`src/rtl/uart_rx_param.sv`:
```
// Parametrised UART receiver: 2-flop synchroniser, mid-bit sampling, parity/framing/overrun flags, rdy/clr_rdy handshake.
// Optional UART_RX_FIFO_EN buffers completed words in a FIFO_DEPTH-entry first-word-fall-through FIFO.
module uart_rx_param #(
  parameter int CLK_PER_BIT = 108,
  parameter int DATA_BITS   = 8,
  parameter int PARITY_MODE = 0,
  parameter int STOP_BITS   = 1,
  parameter int FIFO_DEPTH  = 4
) (
  input  logic                 clk,
  input  logic                 rst,
  input  logic                 RX,
  input  logic                 clr_rdy,
  output logic [DATA_BITS-1:0] cmd,
  output logic                 rdy,
  output logic                 par_err,
  output logic                 frm_err,
  output logic                 ovr,
  output logic                 busy
);
  localparam int CNT_W = $clog2(CLK_PER_BIT);
  localparam int BIT_W = $clog2(DATA_BITS + 1);
  localparam logic [CNT_W-1:0] HALF_LOAD = CNT_W'(CLK_PER_BIT / 2 - 1);
  localparam logic [CNT_W-1:0] FULL_LOAD = CNT_W'(CLK_PER_BIT - 1);
  localparam logic [BIT_W-1:0] LAST_BIT  = BIT_W'(DATA_BITS - 1);
  localparam logic             LAST_STOP = 1'(STOP_BITS - 1);
  localparam logic             ODD_PAR   = (PARITY_MODE == 2);

  if (CLK_PER_BIT < 8 || DATA_BITS < 5 || DATA_BITS > 9 || PARITY_MODE < 0 || PARITY_MODE > 2 ||
      STOP_BITS < 1 || STOP_BITS > 2 || FIFO_DEPTH < 2 || (FIFO_DEPTH & (FIFO_DEPTH - 1)) != 0) begin : g_bad_params
    $error("uart_rx_param: illegal parameter combination");
  end

  typedef enum logic [2:0] {IDLE, START, DATA, PARITY, STOP} state_t;

  logic                 sync1_q, rx_s_q;
  state_t               state_q, state_d;
  logic [CNT_W-1:0]     baud_q, baud_d;
  logic [BIT_W-1:0]     bit_q, bit_d;
  logic [DATA_BITS-1:0] shift_q, shift_d;
  logic                 par_pend_q, par_pend_d;
  logic                 frm_pend_q, frm_pend_d;
  logic                 stop_q, stop_d;
  logic                 strobe, done, done_par, done_frm;

  always_ff @(posedge clk or posedge rst) begin
    if (rst) begin
      sync1_q <= 1'b1;
      rx_s_q  <= 1'b1;
    end else begin
      sync1_q <= RX;
      rx_s_q  <= sync1_q;
    end
  end

  assign strobe   = (state_q != IDLE) && (baud_q == '0);
  assign done_par = par_pend_q;
  // The final stop bit's framing check is folded in combinationally so the word loads on the completing strobe.
  assign done_frm = frm_pend_q | ~rx_s_q;
  assign busy     = (state_q != IDLE);

  always_ff @(posedge clk or posedge rst) begin
    if (rst) begin
      state_q    <= IDLE;
      baud_q     <= '0;
      bit_q      <= '0;
      shift_q    <= '0;
      par_pend_q <= 1'b0;
      frm_pend_q <= 1'b0;
      stop_q     <= 1'b0;
    end else begin
      state_q    <= state_d;
      baud_q     <= baud_d;
      bit_q      <= bit_d;
      shift_q    <= shift_d;
      par_pend_q <= par_pend_d;
      frm_pend_q <= frm_pend_d;
      stop_q     <= stop_d;
    end
  end

  always_comb begin
    state_d    = state_q;
    baud_d     = baud_q;
    bit_d      = bit_q;
    shift_d    = shift_q;
    par_pend_d = par_pend_q;
    frm_pend_d = frm_pend_q;
    stop_d     = stop_q;
    done       = 1'b0;
    if (state_q != IDLE) begin
      baud_d = strobe ? FULL_LOAD : baud_q - 1'b1;
    end
    case (state_q)
      IDLE: begin
        if (!rx_s_q) begin
          state_d = START;
          baud_d  = HALF_LOAD;
        end
      end
      START: begin
        if (strobe) begin
          if (rx_s_q) begin
            state_d = IDLE;
          end else begin
            state_d    = DATA;
            bit_d      = '0;
            par_pend_d = 1'b0;
            frm_pend_d = 1'b0;
            stop_d     = 1'b0;
          end
        end
      end
      DATA: begin
        if (strobe) begin
          shift_d = {rx_s_q, shift_q[DATA_BITS-1:1]};
          bit_d   = bit_q + 1'b1;
          if (bit_q == LAST_BIT) begin
            state_d = (PARITY_MODE != 0) ? PARITY : STOP;
          end
        end
      end
      PARITY: begin
        if (strobe) begin
          par_pend_d = ((^shift_q) ^ rx_s_q) != ODD_PAR;
          state_d    = STOP;
        end
      end
      STOP: begin
        if (strobe) begin
          if (!rx_s_q) frm_pend_d = 1'b1;
          if (stop_q == LAST_STOP) begin
            done    = 1'b1;
            state_d = IDLE;
          end else begin
            stop_d = stop_q + 1'b1;
          end
        end
      end
      default: state_d = IDLE;
    endcase
  end

`ifdef UART_RX_FIFO_EN
  localparam int AW = $clog2(FIFO_DEPTH);

  typedef struct packed {
    logic [DATA_BITS-1:0] data;
    logic                 perr;
    logic                 ferr;
  } entry_t;

  entry_t      mem_q [FIFO_DEPTH];
  logic [AW:0] wr_q, rd_q;
  logic        ovr_q, empty, full, pop, push;

  assign empty = (wr_q == rd_q);
  assign full  = (wr_q[AW] != rd_q[AW]) && (wr_q[AW-1:0] == rd_q[AW-1:0]);
  assign pop   = clr_rdy && !empty;
  // A pop in the same cycle frees a slot, so a full FIFO still accepts the completing word.
  assign push  = done && (!full || pop);

  always_ff @(posedge clk or posedge rst) begin
    if (rst) begin
      for (int i = 0; i < FIFO_DEPTH; i++) mem_q[i] <= '0;
      wr_q  <= '0;
      rd_q  <= '0;
      ovr_q <= 1'b0;
    end else begin
      if (push) begin
        mem_q[wr_q[AW-1:0]] <= '{shift_q, done_par, done_frm};
        wr_q                <= wr_q + 1'b1;
      end
      if (pop) rd_q <= rd_q + 1'b1;
      if (done && full && !pop) ovr_q <= 1'b1;
      else if (pop && !push)    ovr_q <= 1'b0;
    end
  end

  assign cmd     = mem_q[rd_q[AW-1:0]].data;
  assign par_err = mem_q[rd_q[AW-1:0]].perr;
  assign frm_err = mem_q[rd_q[AW-1:0]].ferr;
  assign rdy     = !empty;
  assign ovr     = ovr_q;
`else
  logic [DATA_BITS-1:0] cmd_q, cmd_d;
  logic                 rdy_q, rdy_d, perr_q, perr_d, ferr_q, ferr_d, ovr_q, ovr_d;

  always_ff @(posedge clk or posedge rst) begin
    if (rst) begin
      cmd_q  <= '0;
      rdy_q  <= 1'b0;
      perr_q <= 1'b0;
      ferr_q <= 1'b0;
      ovr_q  <= 1'b0;
    end else begin
      cmd_q  <= cmd_d;
      rdy_q  <= rdy_d;
      perr_q <= perr_d;
      ferr_q <= ferr_d;
      ovr_q  <= ovr_d;
    end
  end

  // A completion arriving with the acknowledge in the same cycle replaces the word instead of overrunning.
  always_comb begin
    cmd_d  = cmd_q;
    rdy_d  = rdy_q;
    perr_d = perr_q;
    ferr_d = ferr_q;
    ovr_d  = ovr_q;
    if (clr_rdy && rdy_q) begin
      rdy_d  = 1'b0;
      perr_d = 1'b0;
      ferr_d = 1'b0;
      ovr_d  = 1'b0;
    end
    if (done) begin
      if (rdy_q && !clr_rdy) begin
        ovr_d = 1'b1;
      end else begin
        cmd_d  = shift_q;
        perr_d = done_par;
        ferr_d = done_frm;
        rdy_d  = 1'b1;
      end
    end
  end

  assign cmd     = cmd_q;
  assign rdy     = rdy_q;
  assign par_err = perr_q;
  assign frm_err = ferr_q;
  assign ovr     = ovr_q;
`endif

endmodule

```
`config.mk`:
```
export PLATFORM = ihp-sg13g2
export DESIGN_NAME = uart_rx_param
export DESIGN_NICKNAME = d
export VERILOG_FILES = /design/src/rtl/uart_rx_param.sv
export SDC_FILE = /design/constraint.sdc
export NUM_CORES = 1
export LEC_CHECK = 0
export BUFFER_PORTS_ARGS = -buffer_cell sg13g2_buf_2
export CAP_MARGIN = 20
export CORE_UTILIZATION = 51
export CTS_BUF_LIST = sg13g2_buf_4
export CTS_CLUSTER_SIZE = 8
export DETAILED_ROUTE_END_ITERATION = 12
export GPL_ROUTABILITY_DRIVEN = 0
export GPL_TIMING_DRIVEN = 0
export HOLD_SLACK_MARGIN = 0.1
export PLACE_DENSITY = 0.83
export RECOVER_POWER = 100
export SYNTH_ARGS = -nofsm -noshare
export SYNTH_HDL_FRONTEND = slang
export SYNTH_SLANG_ARGS = --single-unit
export TNS_END_PERCENT = 50
```
`constraint.sdc`:
```
create_clock -name clk -period 2.59 [get_ports clk]
set_clock_uncertainty 0.05 [all_clocks]
set_input_delay 0.259 -clock clk [delete_from_list [all_inputs] [get_ports clk]]
set_output_delay 0.259 -clock clk [all_outputs]
set_load 0.01 [all_outputs]
```
`ihp-sg13g2_excerpts/config.mk`:
```
# Excerpt of ihp-sg13g2/config.mk
# The design's config.mk overrides what is set with ?=.
export DONT_USE_CELLS += \
sg13g2_lgcp_1 \
sg13g2_sighold \
sg13g2_slgcp_1 \
sg13g2_dfrbp_2
export IO_PLACER_V ?= Metal2
export IO_PLACER_H ?= Metal3
export MIN_ROUTING_LAYER    ?= Metal2
export MAX_ROUTING_LAYER    ?= Metal5
```
`ihp-sg13g2_excerpts/tech.lef`:
```
# Excerpt of ihp-sg13g2/lef/sg13g2_tech.lef
LAYER Metal2
  TYPE ROUTING ;
  DIRECTION VERTICAL ;
  PITCH 0.48 ;
  WIDTH 0.20 ;
END Metal2
LAYER Metal3
  TYPE ROUTING ;
  DIRECTION HORIZONTAL ;
  PITCH 0.42 ;
  WIDTH 0.20 ;
END Metal3
LAYER Metal4
  TYPE ROUTING ;
  DIRECTION VERTICAL ;
  PITCH 0.48 ;
  WIDTH 0.20 ;
END Metal4
LAYER Metal5
  TYPE ROUTING ;
  DIRECTION HORIZONTAL ;
  PITCH 0.42 ;
  WIDTH 0.20 ;
END Metal5
# Excerpt of ihp-sg13g2/lef/sg13g2_stdcell.lef
SITE CoreSite
  CLASS CORE ;
  SIZE 0.48 BY 3.78 ;
END CoreSite
```
`ihp-sg13g2_excerpts/setRC.tcl`:
```
# Excerpt of ihp-sg13g2/setRC.tcl
# Resistance in kohm and capacitance in pF, per um of wire. Final timing uses extracted values instead.
set_layer_rc -layer Metal2 -resistance 2.53519E-03 -capacitance 1.69121E-04
set_layer_rc -layer Metal3 -resistance 1.54329E-03 -capacitance 1.82832E-04
set_layer_rc -layer Metal4 -resistance 6.31424E-04 -capacitance 1.66454E-04
set_layer_rc -layer Metal5 -resistance 6.84051E-04 -capacitance 8.57431E-05
set_wire_rc -signal -resistance 2.07259E-03 -capacitance 1.73072E-04
set_wire_rc -clock -resistance 2.48603E-03 -capacitance 1.44812E-04
```
`ihp-sg13g2_excerpts/cells.lib`:
```
/* Parts of the Liberty data used for synthesis and timing (excerpt, values as in the source). It
   holds, for a selection of cell families, the type with the most total area after synthesis (run
   1). Some cells of the worst setup path after synthesis (run 1) are included. Delay tables are
   given for some arcs of that path, cut to the rows and columns near its slews and loads. Of an
   arc's conditions, only those that set its delay on the path are kept. Everything else is left
   out. */
/* ihp-sg13g2/lib/sg13g2_stdcell_typ_1p20V_25C.lib */
library (sg13g2_stdcell_typ_1p20V_25C) {
  delay_model : table_lookup;
  capacitive_load_unit (1,pf);
  leakage_power_unit : "1pW";
  time_unit : "1ns";
  voltage_unit : "1V";
  nom_temperature : 25;
  nom_voltage : 1.2;
  operating_conditions (sg13g2_stdcell_typ_1p20V_25C) {
    process : 1;
    temperature : 25;
    voltage : 1.2;
  }
  lu_table_template (TIMING_DELAY_7x7ds1) {
    variable_1 : input_net_transition;
    variable_2 : total_output_net_capacitance;
  }
  cell (sg13g2_and4_1) {
    area : 14.5152;
    pin (X) {
      direction : "output";
      function : "(A*B*C*D)";
      timing () {
        related_pin : "B";
        timing_sense : positive_unate;
        timing_type : combinational;
        cell_rise (TIMING_DELAY_7x7ds1) {
          index_1 ("0.0186, 0.0966");
          index_2 ("0.001, 0.0234");
          values ( \
            "0.127583, 0.210797", \
            "0.157046, 0.240545" \
          );
        }
      }
    }
    pin (A) {
      direction : "input";
      capacitance : 0.00236977;
    }
    pin (B) {
      direction : "input";
      capacitance : 0.00249579;
    }
    pin (C) {
      direction : "input";
      capacitance : 0.00249119;
    }
    pin (D) {
      direction : "input";
      capacitance : 0.00249915;
    }
  }
  cell (sg13g2_buf_4) {
    area : 14.5152;
    pin (X) {
      direction : "output";
      function : "A";
      timing () {
        related_pin : "A";
        timing_sense : positive_unate;
        timing_type : combinational;
        cell_fall (TIMING_DELAY_7x7ds1) {
          index_1 ("0.0186, 0.0966");
          index_2 ("0.001, 0.0936");
          values ( \
            "0.0624446, 0.126646", \
            "0.0998451, 0.165055" \
          );
        }
      }
    }
    pin (A) {
      direction : "input";
      capacitance : 0.00370215;
    }
  }
  cell (sg13g2_dfrbpq_1) {
    area : 48.9888;
    cell_leakage_power : 510.516;
    pin (Q) {
      direction : "output";
      function : "IQ";
      timing () {
        related_pin : "CLK";
        timing_sense : non_unate;
        timing_type : rising_edge;
        cell_fall (TIMING_DELAY_7x7ds1) {
          index_1 ("0.0186, 0.0966, 0.174");
          index_2 ("0.001, 0.0234");
          values ( \
            "0.154285, 0.209118", \
            "0.191894, 0.246853", \
            "0.217177, 0.272107" \
          );
        }
      }
    }
    pin (CLK) {
      direction : "input";
      capacitance : 0.00276968;
    }
    pin (D) {
      direction : "input";
      capacitance : 0.00141962;
    }
    pin (RESET_B) {
      direction : "input";
      capacitance : 0.00508666;
    }
    ff (IQ,IQN) {
      clear : "RESET_B'";
      clocked_on : "CLK";
      next_state : "D";
    }
  }
  cell (sg13g2_mux2_1) {
    area : 18.144;
    cell_leakage_power : 246.339;
    pin (X) {
      direction : "output";
      function : "(!S*A0)+(S*A1)";
      timing () {
        related_pin : "S";
        timing_sense : negative_unate;
        timing_type : combinational;
        when : "(A0 * !A1)";
        cell_fall (TIMING_DELAY_7x7ds1) {
          index_1 ("0.0186, 0.0966, 0.174");
          index_2 ("0.001, 0.0234");
          values ( \
            "0.138607, 0.204684", \
            "0.171992, 0.237997", \
            "0.193266, 0.259153" \
          );
        }
      }
    }
    pin (A0) {
      direction : "input";
      capacitance : 0.00278055;
    }
    pin (A1) {
      direction : "input";
      capacitance : 0.00288461;
    }
    pin (S) {
      direction : "input";
      capacitance : 0.00505031;
    }
  }
  cell (sg13g2_nand2_1) {
    area : 7.2576;
    cell_leakage_power : 81.2456;
    pin (Y) {
      direction : "output";
      function : "!(A*B)";
    }
    pin (A) {
      direction : "input";
      capacitance : 0.00288593;
    }
    pin (B) {
      direction : "input";
      capacitance : 0.00297812;
    }
  }
  cell (sg13g2_nor2_2) {
    area : 10.8864;
    pin (Y) {
      direction : "output";
      function : "!(A+B)";
      timing () {
        related_pin : "A";
        timing_sense : negative_unate;
        timing_type : combinational;
        cell_rise (TIMING_DELAY_7x7ds1) {
          index_1 ("0.0186, 0.0966, 0.174");
          index_2 ("0.001, 0.0234, 0.039");
          values ( \
            "0.0393946, 0.106203, 0.15156", \
            "0.0627281, 0.136898, 0.183051", \
            "0.0745904, 0.16073, 0.209575" \
          );
        }
      }
    }
    pin (A) {
      direction : "input";
      capacitance : 0.00580332;
    }
    pin (B) {
      direction : "input";
      capacitance : 0.00560432;
    }
  }
  cell (sg13g2_o21ai_1) {
    area : 9.072;
    cell_leakage_power : 126.64;
    pin (Y) {
      direction : "output";
      function : "!((A1+A2)*B1)";
    }
    pin (A1) {
      direction : "input";
      capacitance : 0.00337155;
    }
    pin (A2) {
      direction : "input";
      capacitance : 0.0033406;
    }
    pin (B1) {
      direction : "input";
      capacitance : 0.00320963;
    }
  }
  cell (sg13g2_or4_1) {
    area : 14.5152;
    pin (X) {
      direction : "output";
      function : "(A+B+C+D)";
      timing () {
        related_pin : "B";
        timing_sense : positive_unate;
        timing_type : combinational;
        cell_fall (TIMING_DELAY_7x7ds1) {
          index_1 ("0.0186, 0.0966, 0.174");
          index_2 ("0.001, 0.0234");
          values ( \
            "0.181325, 0.268258", \
            "0.207851, 0.294941", \
            "0.227657, 0.315357" \
          );
        }
      }
    }
    pin (A) {
      direction : "input";
      capacitance : 0.00258785;
    }
    pin (B) {
      direction : "input";
      capacitance : 0.00249715;
    }
    pin (C) {
      direction : "input";
      capacitance : 0.00246439;
    }
    pin (D) {
      direction : "input";
      capacitance : 0.00238229;
    }
  }
}
```
# The excerpt's cells in the synthesized netlist (run 1)
[synth_cells_by_type] cell_type="dfrbpq_1" count=38 total_area_um2=1861.6
[synth_cells_by_type] cell_type="mux2_1" count=16 total_area_um2=290.3
[synth_cells_by_type] cell_type="o21ai_1" count=19 total_area_um2=172.4
[synth_cells_by_type] cell_type="nand2_1" count=15 total_area_um2=108.9
[synth_cells_by_type] cell_type="or4_1" count=2 total_area_um2=29.0
[synth_cells_by_type] cell_type="and4_1" count=1 total_area_um2=14.5
[synth_cells_by_type] cell_type="buf_4" count=1 total_area_um2=14.5
[synth_cells_by_type] cell_type="nor2_2" count=1 total_area_um2=10.9
[synth_cells_by_type] cell_type="other types (19)" count=66 total_area_um2=673.1
[synth_cells_by_type] cell_type="all cells" count=159 total_area_um2=3175.1

# Cell delays on the worst setup path before layout (run 1)
# No wires, ideal clock.
[synth_path_start] path_kind="flip-flop to flip-flop" launch_clk_at_ns=0.0000
[synth_arcs] cell_type="dfrbpq_1" pins="CLK -> Q" edges="rise -> fall" input_transition_ns=0.0000 load_cap_pF=0.0206 arc_delay_ns=0.1933 out_arrival_ns=0.1933
[synth_arcs] cell_type="or4_1" pins="B -> X" edges="fall -> fall" input_transition_ns=0.0707 load_cap_pF=0.0036 arc_delay_ns=0.2089 out_arrival_ns=0.4022
[synth_arcs] cell_type="buf_4" pins="A -> X" edges="fall -> fall" input_transition_ns=0.0439 load_cap_pF=0.0260 arc_delay_ns=0.0920 out_arrival_ns=0.4942
[synth_arcs] cell_type="nor2_2" pins="A -> Y" edges="fall -> rise" input_transition_ns=0.0353 load_cap_pF=0.0074 arc_delay_ns=0.0638 out_arrival_ns=0.5580
[synth_arcs] cell_type="and4_1" pins="B -> X" edges="rise -> rise" input_transition_ns=0.0551 load_cap_pF=0.0189 arc_delay_ns=0.2080 out_arrival_ns=0.7660
[synth_arcs] cell_type="buf_8" pins="A -> X" edges="rise -> rise" input_transition_ns=0.1000 load_cap_pF=0.0431 arc_delay_ns=0.1115 out_arrival_ns=0.8775
[synth_arcs] cell_type="mux2_1" pins="S -> X" edges="rise -> fall" input_transition_ns=0.0380 load_cap_pF=0.0014 arc_delay_ns=0.1482 out_arrival_ns=1.0257
[synth_capture] t_arrival_ns=1.0257 required_time_ns=2.4181 path_slack_ns=1.3924

==> results of run 1 <==
[placed cells by master, fill, tap and decap left out, drive strengths merged]
cell          n
or4           2
xor2          4
nor3          6
nand3         5
mux2         16
inv           8
nor2b         3
nand4         1
nand2b        4
and2          2
a21oi        11
and4          1
or2           1
nand2        15
xnor2         6
dfrbpq       38
buf          42
nor4          1
a21o          1
or3           1
o21ai        19
a22oi         2
nor2          8
dlygate4sd3   2
[synth_stat cells (4+ instances only)]
cell | n | area share (%)
xor2_1 | 4 | 1.8
nor3_1 | 6 | 1.7
inv_1 | 6 | 1.0
a21oi_1 | 10 | 2.9
xnor2_1 | 6 | 2.7
o21ai_1 | 19 | 5.4
mux2_1 | 16 | 9.1
nand2_1 | 15 | 3.4
nand2b_1 | 4 | 1.1
nand3_1 | 5 | 1.4
dfrbpq_1 | 38 | 59
nor2_1 | 7 | 1.6
[how the worst min path moves through the flow]
stage	from	endpoint	slack, ps	cells after the start
5_1_grt	clr_rdy	ovr$_DFF_PP0_	130	2
4_1_cts	clr_rdy	ovr$_DFF_PP0_	140	2
2_1_floorplan	sync1_q$_DFF_PP1_	rx_s_q$_DFF_PP1_	130	0
3_5_place_dp	sync1_q$_DFF_PP1_	rx_s_q$_DFF_PP1_	140	0
6_report	clr_rdy	ovr$_DFF_PP0_	150	2
3_3_place_gp	sync1_q$_DFF_PP1_	rx_s_q$_DFF_PP1_	140	0
[report_power, final]
group	total, mW	switching, mW	internal (mW)
combinational	0.169	0.0972	0.0721
sequential	0.934	0.0506	0.883
clock	0.252	0.123	0.129
total	1.36	0.271	1.08
[metrics by stage]
step	utilization (%)	power [mW]	instance area (sq um)	worst slack, ps
after floorplan	-	1.06	3180	1390
after global placement	56.1	1.10	3320	1150
after detailed placement	57.6	1.11	3410	1020
after CTS	60.3	1.37	3570	1020
after global routing	59.1	1.41	3500	492
final	59.1	1.36	3500	595
[metal layers]
layer / GRT usage, % / part of all wire (%)
Metal3: 7.71 / 40
Metal5: 0 / 0
Metal4: 0.299 / 3.3
Metal2: 15.3 / 56
[flip-flops by register name, summed over array words and instances, names as in the netlist, 3 cells and up]
signal and flops:
baud_q 7, bit_q 4, cmd 8, shift_q 8, state_q 3
[area by class of cell]
type	instances	area [sq um]
Fill cell	316	2420
Clock inverter	2	10.9
Sequential cell	38	1860
Inverter	6	32.7
Buffer	6	52.6
Clock buffer	9	131
Timing Repair Buffer	29	225
Multi-Input combinational cell	109	1180
[cell families after synthesis]
kind of cell	after synthesis	synth area share (%)
AOI/OAI and AO/OA	33	9.83
xor gates and xnor gates	10	4.57
buffers and inverters	12	3.66
DFF	38	58.6
muxes	16	9.14
and+or+nand+nor	50	14.2
==> run metrics, run 1 <==
Die W 114 um; post-detail-place hpwl 3.73 mm; Post-synth top flop dfrbpq_1; Core Rows 20; RSZ-0062 raised after global routing no; Metal4 wire len 162 um; # Post-CTS Setup Buffers 0; Reg clk slew, reported paths 40 ps; Relative slew margins 88.0%; Port Buf Inserts 16; drt first pass iters 4; Leak 168 nW; CTS Buf Count 9; drc violations 0; minimum clock period 2000 ps; register area share after synthesis 58.6%; outcome finished, final reports clean; Total GRT Usage 5.60%; cells along the critical path or4_1, buf_1, nor4_1, dlygate4sd3_1, buf_1, mux2_1; Final setup viols 0; TritonCTS clock tree built; clock sink count 38; crit path launch type flop; number of max-fanout violations in the final report 0; first-pass GRT wire length 7.72 mm; drt first-iter violations 58; vias post-DR 1306; final net count 203; power density cells 388 mW/mm^2; Metal2 WL 2.73 mm; Register-to-Register Setup Slack 590 ps; R2R Path Start baud_q[0]$_DFF_PP0_; share of cells above drive strength 1 6.53%; Core ar. 0.00591 sq mm; Setup crit end shift_q[4]$_DFFE_PP0P_; max incr delay on CP 510 ps; R2R depth 6; Post-CTS Resized 0; Hold-fix buffers, CTS 1; Req. time, crit path 2640 ps; setup tns final 0 ps; area grow syn2layout 10.1%; crit path buf inv count 3; Worst Tran Pin Value 301 ps; largest net degree at the start of global routing 9; WL/cell 24.4 um; Via density 6.56; H-tree levels 3; Synth warnings 1; WP data arrival 2050 ps; crit end category flop; die area 0.0130 sq mm; fmax 0.501 GHz; final hold violation count 0; post-route ant nets 0; Root Buffer buf_4; io pins 17; Routed WL 4.86 mm; final worst path period share 77.0%; Hold WS 146 ps; Distinct cells, synth 27; DP Cell Count 187; n_taps 0; Net Count, Synth 163; Crit path max-delay family buffers and inverters; Setup CP Type reg2reg; mapped cell area 0.00318 sq mm; Peak VDD IR 2.87 mV; n_diodes 0; reg2reg end shift_q[4]$_DFFE_PP0P_; Mapped Cells 159; vias in the first global route 1250; Worst Setup SP baud_q[0]$_DFF_PP0_; Hold Path Class in2reg; Longest Clk Path Bufs 2; non-filler cells, final 199; WL Metal3 1.97 mm; Vert. Die Dim 114 um; initial antenna violation count 0; Synth Area per Inst 20.0 sq um; starting density of the core 53.7%; Worst path depth 6; clock latency on the worst-skew pair 220 ps; FF+latch count, synth 38; Crit path top cell by count buf_1; total global routing overflow 0; Slowest cell on crit path dlygate4sd3_1; max-slew violations 0; Max-Cap Viols 0; worst-path fanout max 8
No activity file was read; power rests on OpenSTA's default activity.
==> run 2, diff against run 1 <==
Settings changed: ABC_AREA from default to 1.
Clock period 2.59 ns to 1.9 ns, I/O delays scaled along.
==> run metrics, run 2 <==
outcome finished, final reports clean; cells along the critical path inv_1, nand3b_1, nor3_1, nand2_2, buf_1, buf_1, buf_1, o21ai_1; TritonCTS clock tree built; Reg clk slew, reported paths 40 ps; post-route ant nets 0; Total GRT Usage 5.50%; R2R Path Start baud_q[4]$_DFF_PP0_; Synth warnings 1; vias post-DR 1278; most common cell after layout, fill and taps aside nand2_1; io pins 17; Synth Area per Inst 16.2 sq um; synth top area cells dfrbpq_1 (58%), nand2_1 (9.6%), o21ai_1 (6.5%); Register-to-Register Setup Slack 350 ps; Root Buffer buf_4; WL/cell 19.7 um; Worst Tran Pin Value 352 ps; n_taps 0; FF+latch count, synth 38; placed inst area 0.00340 sq mm; vias in the first global route 1347; Mapped Cells 197; Yosys top cell area share 58.3%; Core Rows 20; n_diodes 0; Die W 114 um; Relative slew margins 86.0%; largest family of logic cells by synthesized area simple AND/OR/NAND/NOR gates; Core ar. 0.00595 sq mm; Leak 166 nW; crit path launch type flop; max-slew violations 0; total global routing overflow 0; first-pass GRT wire length 7.60 mm; Worst Setup SP baud_q[4]$_DFF_PP0_; grt peak-use layer Metal2; clock latency on the worst-skew pair 220 ps; die area 0.0130 sq mm; minimum clock period 1550 ps; power density cells 505 mW/mm^2; post-detail-place hpwl 3.61 mm; initial antenna violation count 0; most frequent cells in the layout nand2_1 (44), dfrbpq_1 (38), inv_1 (29); Final Instance Area 0.00350 sq mm; Compound-Gate Fraction of Synth Area 9.38%; Via density 5.46; final net count 238; Worst Hold Path Cells 0; share of cells above drive strength 1 6.84%; CTS Buf Count 9; Net Count, Synth 201; drt first-iter violations 29; Worst Hold Launch sync1_q$_DFF_PP1_; clock sink count 38; max incr delay on CP 260 ps; Hold Path Class reg2reg; Filler cells 334; largest net degree at the start of global routing 9; Routed WL 4.60 mm; setup tns final 0 ps; fin util 58.8%; Slowest cell on crit path nor3_1; post-synthesis xor/xnor area fraction 2.73%; WL Metal3 2.06 mm; Final setup viols 0; Distinct cells, synth 20; GR Util Metal4 0%; R2R depth 8; H-tree levels 3; worst-path fanout max 8; register area share after synthesis 58.3%; Peak VDD IR 2.56 mV; number of max-fanout violations in the final report 0; RSZ-0062 raised after global routing no; DP Cell Count 222; Vert. Die Dim 114 um; Req. time, crit path 1930 ps; final worst path period share 81.5%; Longest Clk Path Bufs 2; Metal3 Use GR 8.79%; crit path buf inv count 4; area grow syn2layout 9.55%; reg2reg end cmd[3]$_DFFE_PP0P_; area leader, netlist dfrbpq_1; most frequent cell after synthesis nand2_1; Post-synth top flop dfrbpq_1; Final Power 1.77 mW; Crit path top cell by count buf_1; area share of and/or/nand/nor cells after synthesis 22.8%; Commonest cells post-synth nand2_1 (42), dfrbpq_1 (38), inv_1 (25); crit end category flop; non-filler cells, final 234; drt first pass iters 4; Hold Crit Endpoint rx_s_q$_DFF_PP1_; Metal4 wire len 11 um; Setup CP Type reg2reg; starting density of the core 53.6%; fmax 0.646 GHz; post-synthesis mux area share 0.569%; Metal2 WL 2.53 mm; global routing usage on Metal2 13.8%; mapped cell area 0.00319 sq mm; final hold violation count 0; WP data arrival 1580 ps; drc violations 0; Crit path max-delay family buffers and inverters; Port Buf Inserts 16; Max-Cap Viols 0
[run 2: cell count changes in the layout (fill, tap and decap cells not counted), moves of 3 or more]
cell | previous run | this run
mux2_1 | 16 | 1
nand2_1 | 15 | 44
o21ai_1 | 19 | 23
buf_1 | 30 | 25
nand3b_1 | 0 | 3
nor2_1 | 8 | 19
nor3_1 | 6 | 3
inv_1 | 8 | 29
nand3_1 | 5 | 11
[run 2: where the power goes]
part	internal [mW]	switching (mW)
logic	0.0721	0.146
clock network	0.176	0.170
registers	1.17	0.0274
total	1.42	0.343
[run 2: worst max path at each step]
stage                          endpoint  slack, ps  cells past startpoint
global route         cmd[3]$_DFFE_PP0P_        150                      8
detailed placement   cmd[3]$_DFFE_PP0P_        460                      8
CTS                  cmd[3]$_DFFE_PP0P_        440                      8
global placement    baud_q[4]$_DFF_PP0_        500                      2
finish               cmd[3]$_DFFE_PP0P_        350                      8
floorplan           baud_q[0]$_DFF_PP0_        790                      1
[run 2: worst register-to-register path: cells and delay by family (launching register included)]
| kind | cells | stage delay [ps] |
|---|---|---|
| buffers and inverters | 4 | 530 |
| AO/OA/AOI/OAI | 1 | 130 |
| flip-flops | 1 | 190 |
| AND/OR/NAND/NOR | 3 | 530 |
[run 2: metal layers]
metal / share of wire, % / up-vias
Metal3: 45 / 4
Metal2: 55 / 544
Metal1: - / 730
Metal4: 0.24 / 0
Metal5: 0 / -
[run 2: kinds of logic after synthesis]
logic type / Yosys count
AND/OR/NAND/NOR: 88
flip-flops: 38
AO/OA/AOI/OAI: 33
buffers and inverters: 31
XOR/XNOR: 6
multiplexers: 1
[run 2: layout make-up]
type | count | area, sq um | area share [%]
timing repair buffer | 26 | 203 | 5.81
clock buffer | 9 | 131 | 3.74
clock inverter | 2 | 10.9 | 0.311
sequential | 38 | 1860 | 53.2
multi-input combinational | 128 | 1110 | 31.8
buffer | 3 | 21.8 | 0.623
inverter | 28 | 158 | 4.51
[run 2: metrics by stage]
stage               hold slack (ps)  worst slack, ps
finish                          146              351
CTS                             147              440
global placement                134              499
global route                    155              155
floorplan                       134              791
detailed placement              135              462
[run 2: repair_timing]
action / 4_1_cts / 5_1_grt
hold endpoints to repair: 1 / 0
hold buffers: 1 / 0
resized for setup: 0 / 0
setup buffers: 0 / 0
==> run 3, diff against run 2 <==
Settings changed: PLACE_DENSITY 0.83 to 0.85.
Clock period 1.9 ns to 1.4 ns, I/O delays scaled along.
==> run metrics, run 3 (synthesized netlist as in run 2, its figures left out) <==
minimum clock period 1270 ps; Longest Clk Path Bufs 2; most common cell after layout, fill and taps aside nand2_1; vias in the first global route 1369; Peak VDD IR 3.74 mV; crit path buf inv count 3; vias post-DR 1326; Reg clk slew, reported paths 40 ps; WP data arrival 1310 ps; Setup CP Type reg2reg; largest net degree at the start of global routing 9; drt first-iter violations 41; drc violations 0; multi-input logic area 0.00113 sq mm; Crit path max-delay family simple AND/OR/NAND/NOR gates; Max-Cap Viols 0; Slowest cell on crit path dfrbpq_1; final worst path period share 91.1%; initial antenna violation count 0; Metal3 Use GR 9.01%; number of max-fanout violations in the final report 0; CTS Buf Count 9; TritonCTS clock tree built; combinational share of power 12.6%; post-detail-place hpwl 3.45 mm; most frequent cells in the layout nand2_1 (43), dfrbpq_1 (38), inv_1 (28); Port Buf Inserts 16; cells along the critical path nor3_2, nand2_2, nor3_2, nand2_2, buf_4, buf_4, buf_2, o21ai_1; Req. time, crit path 1430 ps; Relative slew margins 90.7%; H-tree levels 3; final hold violation count 0; Sw Share 19.6%; GR Util Metal4 0%; first-pass GRT wire length 7.46 mm; Routed WL 4.61 mm; grt peak-use layer Metal2; worst-path fanout max 8; Root Buffer buf_4; fin util 60.2%; Core ar. 0.00595 sq mm; die area 0.0130 sq mm; NetSw 0.472 mW; Final setup viols 0; n_diodes 0; Worst Tran Pin Value 232 ps; total global routing overflow 0; WL/cell 19.2 um; power density cells 671 mW/mm^2; P_int 1.93 mW; WL Metal3 2.11 mm; Core Rows 20; clock sink count 38; drt first pass iters 4; Leak 164 nW; Metal2 WL 2.39 mm; clock share of power 19.6%; RSZ-0062 raised after global routing no; max-slew violations 0; global routing usage on Metal2 12.8%; final net count 244; Reg area 0.00186 sq mm; Total GRT Usage 5.35%; post-route ant nets 0; crit path launch type flop; clock latency on the worst-skew pair 220 ps; crit end category flop; Metal4 wire len 105 um; starting density of the core 53.6%; Hold WS 106 ps; Hold Path Class in2reg; area grow syn2layout 12.3%; Vert. Die Dim 114 um; n_taps 0; fmax 0.784 GHz; share of cells above drive strength 1 10.0%; setup tns final 0 ps; outcome finished, final reports clean; io pins 17; Final Power 2.40 mW; part of the power in registers 67.8%; Die W 114 um; Via density 5.53; Filler cells 315; max incr delay on CP 200 ps
[run 3: stage by stage]
| stage | worst slack [ps] | instance area [sq um] | instances |
|---|---|---|---|
| CTS | 22.8 | 3570 | 235 |
| global placement | 61.0 | 3340 | 213 |
| detailed placement | -30.6 | 3400 | 222 |
| finish | 125 | 3580 | 240 |
| floorplan | 341 | 3190 | 197 |
| global route | 31.0 | 3580 | 240 |
[run 3: repair_timing]
item | CTS | global route
pin swaps | 0 | 3
cloned | 0 | 0
setup buffers | 1 | 5
hold buffers | 1 | 0
endpoints found under the setup margin | 7 | 14
gates resized for setup | 1 | 2
endpoints found under the hold margin | 1 | 0
[run 3: power groups by stage]
| stage | combinational (mW) | sequential, mW | clock (mW) |
|---|---|---|---|
| 2_1_floorplan | 0.238 | 1.64 | 0 |
| 3_3_place_gp | 0.299 | 1.65 | 0 |
| 3_5_place_dp | 0.313 | 1.65 | 0 |
| 4_1_cts | 0.315 | 1.63 | 0.483 |
| 5_1_grt | 0.348 | 1.63 | 0.525 |
| 6_report | 0.304 | 1.63 | 0.471 |
[run 3: area by class of cell]
cell class	instances	share of cell area, %
inverter	28	4.46
timing repair buffer	32	7.14
clock buffer	9	3.65
buffer	3	1.01
multi-input combinational	128	31.5
sequential	38	51.9
clock inverter	2	0.304
[run 3: path summary, 6_finish.rpt]
kind                                      from             endpoint  slack (ps)  cells after the start
max                        baud_q[1]$_DFF_PP0_   cmd[6]$_DFFE_PP0P_         130                      8
min                                    clr_rdy        rdy$_DFF_PP0_         110                      3
max reg2reg                baud_q[1]$_DFF_PP0_   cmd[6]$_DFFE_PP0P_         130                      8
min reg2reg                  sync1_q$_DFF_PP1_     rx_s_q$_DFF_PP1_         150                      0
max in group asynchronous                  rst  baud_q[1]$_DFF_PP0_         530                      5
min in group asynchronous                  rst        ovr$_DFF_PP0_         230                      3
[run 3: worst register-to-register path, delay by kind of cell (launching register included)]
kind,cells,stage delay [ps]
flops,1,200
buf+inv,3,330
compound gates,1,110
simple gates,4,460
[run 3: per-layer routing]
metal	vias to the layer above	share of wire [%]
Metal5	-	0
Metal3	21	46
Metal2	559	52
Metal4	0	2.3
Metal1	746	-
